==> config.mk <==
export PLATFORM = ihp-sg13g2
export DESIGN_NAME = cache_line_xfer_ctrl
export DESIGN_NICKNAME = d
export VERILOG_FILES = /design/src/rtl/cache_pkg.sv /design/src/rtl/line_word_buffer.sv /design/src/rtl/cache_line_xfer_ctrl.sv
export SDC_FILE = /design/constraint.sdc
export NUM_CORES = 2
export LEC_CHECK = 0
export BUFFER_PORTS_ARGS = -buffer_cell sg13g2_buf_2
export CAP_MARGIN = 20
export CORE_AREA = 35 35 388 391
export CTS_CLUSTER_DIAMETER = 120
export CTS_CLUSTER_SIZE = 6
export DETAILED_ROUTE_END_ITERATION = 12
export DIE_AREA = 0 0 423 426
export PLACE_DENSITY = 0.82
export SYNTH_ARGS = -nofsm -noshare
export SYNTH_HDL_FRONTEND = slang
export SYNTH_SLANG_ARGS = --single-unit
==> constraint.sdc <==
create_clock -name clk -period 1.6 [get_ports clk]
set_input_delay 0.08 -clock clk [delete_from_list [all_inputs] [get_ports clk]]
set_output_delay 0.08 -clock clk [all_outputs]
set_load 0.02 [all_outputs]
==> src/rtl/cache_pkg.sv <==
// cache_pkg: shared types and width helpers for the cache line
// transfer controller (states, request kinds, line_out field layout).
package cache_pkg;

  typedef enum logic [2:0] {
    S_IDLE,
    S_WT,
    S_EVICT,
    S_FILL,
    S_INSTALL,
    S_DONE
  } state_t;

  typedef enum logic [1:0] {
    REQ_RD,
    REQ_WT,
    REQ_FL
  } req_t;

  // line_out = {tag, data, dirty, valid}
  localparam int VALID_POS = 0;
  localparam int DIRTY_POS = 1;
  localparam int DATA_POS  = 2;

  function automatic int tag_bits(
    input int aw,
    input int ib,
    input int bo
  );
    return aw - ib - bo;
  endfunction

  function automatic int words_per_line(
    input int ws,
    input int bo
  );
    return (1 << bo) / (ws / 8);
  endfunction

  function automatic int line_length(
    input int tb,
    input int bo
  );
    return tb + 8 * (1 << bo) + 2;
  endfunction

endpackage

==> src/rtl/line_word_buffer.sv <==
// line_word_buffer: WORDS x WORD_SIZE refill storage, one indexed
// word write per cycle, synchronous clear. Ports: clk, clr, we, idx, wdata, data.
module line_word_buffer #(
  parameter int WORD_SIZE = 32,
  parameter int WORDS     = 16,
  localparam int IW       = $clog2(WORDS)
) (
  input  logic                       clk,
  input  logic                       clr,
  input  logic                       we,
  input  logic [IW-1:0]              idx,
  input  logic [WORD_SIZE-1:0]       wdata,
  output logic [WORDS*WORD_SIZE-1:0] data
);

  always_ff @(posedge clk) begin
    if (clr) begin
      data <= '0;
    end else if (we) begin
      data[int'(idx)*WORD_SIZE +: WORD_SIZE] <= wdata;
    end
  end

endmodule

==> src/rtl/cache_line_xfer_ctrl.sv <==
// cache_line_xfer_ctrl: read-miss evict/refill, write-through and flush
// between a direct-mapped cache array (victim_*, line_*) and memory (ext_*).
module cache_line_xfer_ctrl
  import cache_pkg::*;
#(
  parameter int WORD_SIZE    = 32,
  parameter int ADDR_WIDTH   = 32,
  parameter int INDEX_BITS   = 5,
  parameter int BLOCK_OFFSET = 6,
  localparam int TAG_BITS    =
    tag_bits(ADDR_WIDTH, INDEX_BITS, BLOCK_OFFSET),
  localparam int LINE_BITS   = 8 * (1 << BLOCK_OFFSET),
  localparam int LINE_LENGTH =
    line_length(TAG_BITS, BLOCK_OFFSET)
) (
  input  logic                   clk,
  input  logic                   rst,
  input  logic                   enable,
  input  logic                   req_re,
  input  logic                   req_wr,
  input  logic                   req_flush,
  input  logic [ADDR_WIDTH-1:0]  req_addr,
  input  logic [WORD_SIZE-1:0]   req_wdata,
  input  logic                   victim_valid,
  input  logic                   victim_dirty,
  input  logic [TAG_BITS-1:0]    victim_tag,
  input  logic [LINE_BITS-1:0]   victim_data,
  output logic [LINE_LENGTH-1:0] line_out,
  output logic                   line_we,
  output logic                   re_ack,
  output logic                   wr_ack,
  output logic                   flush_ack,
  output logic [ADDR_WIDTH-1:0]  ext_addr,
  output logic [WORD_SIZE-1:0]   ext_wdata,
  input  logic [WORD_SIZE-1:0]   ext_rdata,
  output logic                   ext_re,
  output logic                   ext_wr,
  input  logic                   ext_ack
);

  localparam int BPW = WORD_SIZE / 8;
  localparam int WPL =
    words_per_line(WORD_SIZE, BLOCK_OFFSET);
  localparam int KW  = $clog2(WPL);
  localparam int WB  = $clog2(BPW);
  localparam logic [KW-1:0] KMAX = KW'(WPL - 1);

  state_t               state;
  req_t                 rq;
  logic [KW-1:0]        k;
  logic                 last;
  logic                 clr;
  logic                 buf_we;
  logic [LINE_BITS-1:0] buf_data;
  logic                 dirty_hit;

  logic [ADDR_WIDTH-1:0] k_off;
  logic [ADDR_WIDTH-1:0] line_base;
  logic [ADDR_WIDTH-1:0] evict_base;
  logic [ADDR_WIDTH-1:0] word_addr;

  assign clr       = rst || !enable;
  assign last      = (k == KMAX);
  assign buf_we    = (state == S_FILL) && ext_ack;
  assign dirty_hit = victim_valid && victim_dirty;

  line_word_buffer #(
    .WORD_SIZE(WORD_SIZE),
    .WORDS    (WPL)
  ) u_buf (
    .clk  (clk),
    .clr  (clr),
    .we   (buf_we),
    .idx  (k),
    .wdata(ext_rdata),
    .data (buf_data)
  );

  always_ff @(posedge clk) begin
    if (rst || !enable) begin
      state <= S_IDLE;
      rq    <= REQ_RD;
      k     <= '0;
    end else begin
      unique case (state)
        S_IDLE: begin
          if (req_wr) begin
            rq    <= REQ_WT;
            state <= S_WT;
          end else if (req_flush) begin
            rq    <= REQ_FL;
            state <= dirty_hit ? S_EVICT : S_DONE;
          end else if (req_re) begin
            rq    <= REQ_RD;
            state <= dirty_hit ? S_EVICT : S_FILL;
          end
        end
        S_WT: begin
          if (ext_ack) state <= S_DONE;
        end
        S_EVICT: begin
          if (ext_ack) begin
            k <= k + 1'b1;
            if (last) begin
              state <= (rq == REQ_FL) ? S_DONE : S_FILL;
            end
          end
        end
        S_FILL: begin
          if (ext_ack) begin
            k <= k + 1'b1;
            if (last) state <= S_INSTALL;
          end
        end
        S_INSTALL: state <= S_DONE;
        S_DONE:    state <= S_IDLE;
        default:   state <= S_IDLE;
      endcase
    end
  end

  assign k_off      = ADDR_WIDTH'(k) << WB;
  assign line_base  = req_addr &
    ~ADDR_WIDTH'((1 << BLOCK_OFFSET) - 1);
  assign word_addr  = req_addr & ~ADDR_WIDTH'(BPW - 1);
  assign evict_base = {
    victim_tag,
    req_addr[BLOCK_OFFSET +: INDEX_BITS],
    BLOCK_OFFSET'(0)
  };

  // Everything below decodes from registered state only,
  // so ext_ack never reaches an output combinationally.
  assign ext_wr    = (state == S_WT) || (state == S_EVICT);
  assign ext_re    = (state == S_FILL);
  assign re_ack    = (state == S_DONE) && (rq == REQ_RD);
  assign wr_ack    = (state == S_DONE) && (rq == REQ_WT);
  assign flush_ack = (state == S_DONE) && (rq == REQ_FL);
  assign line_we   = (state == S_INSTALL) || flush_ack;

  always_comb begin
    ext_addr  = '0;
    ext_wdata = '0;
    unique case (1'b1)
      (state == S_WT): begin
        ext_addr  = word_addr;
        ext_wdata = req_wdata;
      end
      (state == S_EVICT): begin
        ext_addr  = evict_base | k_off;
        ext_wdata =
          victim_data[int'(k)*WORD_SIZE +: WORD_SIZE];
      end
      (state == S_FILL): begin
        ext_addr = line_base | k_off;
      end
      default: ;
    endcase
  end

  always_comb begin
    line_out = '0;
    unique case (1'b1)
      (state == S_INSTALL): begin
        line_out[VALID_POS] = 1'b1;
        line_out[DATA_POS +: LINE_BITS] = buf_data;
        line_out[DATA_POS+LINE_BITS +: TAG_BITS] =
          req_addr[ADDR_WIDTH-1 -: TAG_BITS];
      end
      flush_ack: begin
        line_out[VALID_POS] = victim_valid;
        line_out[DATA_POS +: LINE_BITS] = victim_data;
        line_out[DATA_POS+LINE_BITS +: TAG_BITS] =
          victim_tag;
      end
      default: ;
    endcase
  end

endmodule

Word-level counts from Yosys, hierarchy flattened
Cells that the tools add are included.
{"block": "classes", "n_addsub": 2, "eq_ne": 14, "shifts": 3, "mux": 20, "bitwise": 2, "n_reduce_logical": 16}
{"op": "533-bit case mux with 2 select lines", "n": 1}
{"op": "512-bit bitwise mux", "n": 1}
{"op": "32-bit by 33-bit variable shift with 512-bit output, first input constant", "n": 1}
{"op": "32-bit by 33-bit indexed part select with 512-bit output", "n": 1}
{"op": "512-bit by 10-bit indexed part select with 32-bit output", "n": 1}
{"op": "32-bit case mux with 3 select lines", "n": 1}
{"op": "32-bit by 6-bit OR with 32-bit output", "n": 2}
{"op": "32-bit case mux with 2 select lines", "n": 1}
{"op": "9-bit negator with 33-bit output", "n": 1}
{"op": "3-bit 2-to-1 mux", "n": 10}
{"op": "3-bit case mux with 5 select lines", "n": 1}
{"op": "3-bit by 2-bit equality test with 1-bit output, second input constant", "n": 2}
{"op": "3-bit equality test, second input constant", "n": 2}
{"op": "2-bit 2-to-1 mux", "n": 3}
{"op": "2-bit inequality test, second input constant", "n": 3}
{"op": "6-bit AND reduction", "n": 1}
{"op": "1-bit logical AND", "n": 5}
{"op": "4-bit by 1-bit adder with 4-bit output, second input constant", "n": 1}
{"op": "4-bit equality test, second input constant", "n": 1}
{"op": "2-bit by 1-bit inequality test with 1-bit output, second input constant", "n": 2}
{"op": "4-bit inequality test, second input constant", "n": 1}
{"op": "2-bit AND reduction", "n": 2}
{"op": "3-bit by 1-bit equality test with 1-bit output, second input constant", "n": 1}
{"op": "3-bit logical NOT", "n": 1}
{"op": "other kinds (9)", "n": 11}
{"block": "word_totals", "ff_bits": 521, "in_bits": 638, "out_inout_bits": 605, "wordCells": 61}

Longest topological paths before layout
{"block": "logic_depth", "ltp_word": 6, "depth_mapped": 10}

Hierarchy
A second synthesis with hierarchy kept.
{"block": "hier_totals", "cells_unflattened": 3709, "hier_area_um2": 63084.3}
{"mod": "line_word_buffer", "n_inst": 1, "cells_per_inst": 2019, "area_each_um2": 42730.9, "seq_area_each_um2": 25082.3}
{"mod": "cache_line_xfer_ctrl", "n_inst": 1, "cells_per_inst": 1690, "area_each_um2": 20353.3, "seq_area_each_um2": 440.9}

Least setup slack after synthesis
No wires, ideal clock.
{"block": "synth_path", "kind": "reg2out", "start": "register k[0]", "end": "output ext_wdata[19]", "arrival_ps": 1192, "required_time_ps": 1520, "path_slack_ps": 328, "path_stages_with_launch": 8, "path_cell_list": "dfrbpq_1 > buf_8 > buf_8 > buf_4 > buf_4 > mux4_1 > a22oi_1 > nand3b_1"}
{"block": "synth_via", "elab_chain_cells": 2}
{"item": "start, declared", "line_no": "cache_line_xfer_ctrl.sv:50", "text": "logic [KW-1:0] k;"}
{"item": "start signal, assigned", "line_no": "cache_line_xfer_ctrl.sv:103", "text": "k <= k + 1'b1;"}
{"item": "start signal, assigned", "line_no": "cache_line_xfer_ctrl.sv:111", "text": "k <= k + 1'b1;"}
{"item": "512-bit by 10-bit indexed part select with 32-bit output", "line_no": "cache_line_xfer_ctrl.sv:152", "text": "victim_data[int'(k)*WORD_SIZE +: WORD_SIZE];"}
{"item": "32-bit case mux with 2 select lines", "line_no": "cache_line_xfer_ctrl.sv:144", "text": "unique case (1'b1)"}
{"item": "end, declared", "line_no": "cache_line_xfer_ctrl.sv:34", "text": "output logic [WORD_SIZE-1:0] ext_wdata,"}
No other way between the ends.

Worst setup path in the final report
{"block": "layout_path", "start": "register k[1]", "end": "output ext_wdata[10]"}
Same word-level chain as after synthesis.

==> results_dict.tcl <==
set metrics [dict create \
    status "complete, but fails checks" \
    violations "fanout limit, setup timing" \
    p_comb_share_pct 7.5 \
    die-width_um 423 \
    fin_area_mm2 0.0962 \
    htreeDepth 4 \
    core_mm2 0.124 \
    rsz0062_at_grt "true" \
    postRouteAntennaNets 0 \
    syn_to_final_growth_pct 56.2 \
    root_buffer "buf_16" \
    drv_cap 0 \
    cp.required_ns 1.52 \
    rows 93 \
    drtIter0Drc 6503 \
    reg2regPathDepth 12 \
    totalWireLength_um 340000 \
    cp_max_fo 8 \
    hold_ws_ns 0.106 \
    critPathLaunchType "flop" \
    fin_crit_sh_pct 120 \
    endpoint_kind "output port" \
    avgRoutedWirePerCell_um 50.6 \
    synth_top_area_cell "dfrbpq_1" \
    power_w 0.0356 \
    path_clk_slew_ns 0.03 \
    first_global_vias 42076 \
    p_leak_nw 2910 \
    gp_congestion 0.674 \
    period_needed_ns 1.91 \
    synthDistinctLibCells 36 \
    layout-drive-gt1-share_pct 29.9 \
    p_seq_share_pct 49.6 \
    num_vias 48972 \
    synth.most_common_cell "nand2_1" \
    ys_seq_area_share_pct 41.5 \
    path_cells "buf_8, buf_2, buf_8, or3_1, buf_8, buf_1, o21ai_1, nand2b_1, o21ai_1, buf_2" \
    crit_top_cell "buf_8" \
    p_sw_share_pct 18.7 \
    insertion_delay_ns 0.37 \
    power.net_switching_w 0.00667 \
    postSynthAreaPerCell_um2 14.2 \
    clkPwrFrac_pct 42.8 \
    synth_seq_cells 521 \
    final-hold-violation-count 0 \
    timing.final.ws_setup_ns -0.314 \
    synth_area_mm2 0.0616 \
    cts_made_buffers 104 \
    p_int_w 0.0289 \
    cts_sinks 521 \
    port_buffers 1237 \
    synth_top_area_share_pct 41.5 \
    viasPerCell 7.30 \
    placed_area_mm2 0.0785 \
    hold_class "input pin to flop" \
    slowest_stage "o21ai_1" \
    fmax_mhz 523 \
    track_usage_pct 21.3 \
    overflow 0 \
    tap_cells 0 \
    cp_slowest_stage_delay_ns 0.26 \
    worst_slew_pin_slew_ns 0.460 \
    drv_fanout 1 \
    cp.arrival_ns 1.83 \
    drc 0 \
    die_y_um 426 \
    setup_viol 651 \
    grt_max_degree 17 \
    p_per_area_mw_per_mm2 370 \
    relSlewSlack_pct 81.7 \
    cts_tree "built" \
    skew_ns 0.0317 \
    io_pins 1243 \
    netlist_instances 4328 \
    synth_area_leaders "dfrbpq_1, nand2_1, a22oi_1, a21oi_1, inv_1" \
    yosys_most_used_dff "dfrbpq_1" \
    grt_first_pass_wirelength_um 413000 \
    synth_commonest_cells "nand2_1, a22oi_1, inv_1" \
    yosysWarnings 1 \
    grt_antenna_before_repair 3 \
    layout.nets 7342 \
    clock_path_buffers 3 \
    hold_path_depth 4 \
    critical_path_class "flop to output port" \
    initial_utilization_pct 49.6 \
    dr.pass1.iters 6 \
    fp.dieArea_mm2 0.180 \
    slew_viol_final 0 \
    dp_hpwl_um 253000 \
    ir_drop_mv 14.8 \
]
[per-stage QoR]
step                worst slack [ns]  std cells  utilization (%)  setup TNS (ns)
global route                  -0.397       6713             77.5         -102.82
finish                        -0.314       6713             77.5          -39.47
detailed placement            -0.291       6412             63.3           -3.32
CTS                           -0.325       6665             73.2          -51.57
floorplan                      0.328       4850                -               0
global placement              -0.246       6410             63.3           -2.03
[metal layers]
layer / global-route usage [%] / vias to the layer above / wire length (µm)
Metal5: 0.889 / - / 6700
Metal3: 31.5 / 6192 / 132000
Metal2: 48.3 / 22914 / 135000
Metal1: - / 19326 / -
Metal4: 6.62 / 540 / 66500
[state kept, by name, indices dropped and copies added, names as in the netlist]
name,flops
rq,2
state,3
k,4
u_buf.data,512
[worst max-delay path, delay by kind of cell (launching register included)]
family | cells | cell delay [ns]
DFF | 1 | 0.21
and+or+nand+nor | 2 | 0.24
AOI/OAI and AO/OA | 2 | 0.36
buffers and inverters | 6 | 0.68
[repair_timing]
action / CTS / global route
endpoints found under the hold margin: 81 / 17
gates resized for setup: 633 / 496
hold buffers: 31 / 4
setup buffers: 112 / 63
setup endpoints to repair: 617 / 663
pin swaps: 161 / 223
[cell type report]
cell class / instances / area, µm²
Sequential cell: 521 / 25500
Multi-Input combinational cell: 2746 / 27300
Timing Repair Buffer: 2235 / 31200
Antenna cell: 1 / 5.44
Clock buffer: 113 / 5130
Tie cell: 524 / 3800
Fill cell: 4326 / 27800
Inverter: 572 / 3230
Clock inverter: 1 / 5.44
[logic make-up after synthesis]
kind of cell,share of synthesized area [%]
AOI/OAI and AO/OA,20.4
xor gates and xnor gates,0.118
buffers and inverters,14.7
DFF,41.5
muxes,6.05
other,0.0236
and+or+nand+nor,17.2
[final timing paths]
| path | endpoint | slack, ns | startpoint |
|---|---|---|---|
| setup / recovery | ext_wdata[10] | -0.31 | k[1] |
| hold / removal | state[0] | 0.11 | victim_dirty |
| setup reg to reg | u_buf.data[213] | -0.22 | k[1] |
| hold reg to reg | u_buf.data[510] | 0.30 | u_buf.data[510] |
[cells in the final DEF, fill, tap and decap left out, drive strengths merged, types with 13 or more instances in the layout]
cell	count
nor4	13
a22oi	599
dlygate4sd3	35
nand2	940
mux4	71
a21oi	549
nand3	159
inv	573
dfrbpq	521
o21ai	88
nand2b	52
tiehi	521
a221oi	17
nand3b	13
nor2	104
buf	2313
mux2	56
and2	47
[power by group through the flow]
stage	registers, W	clock network (W)	logic [W]
after floorplan	0.0178	0	0.000869
after global placement	0.0178	0	0.00218
after detailed placement	0.0178	0	0.00220
after CTS	0.0177	0.0148	0.00240
after global routing	0.0177	0.0155	0.00276
final	0.0177	0.0153	0.00268
(Power assumes the default switching activity.)
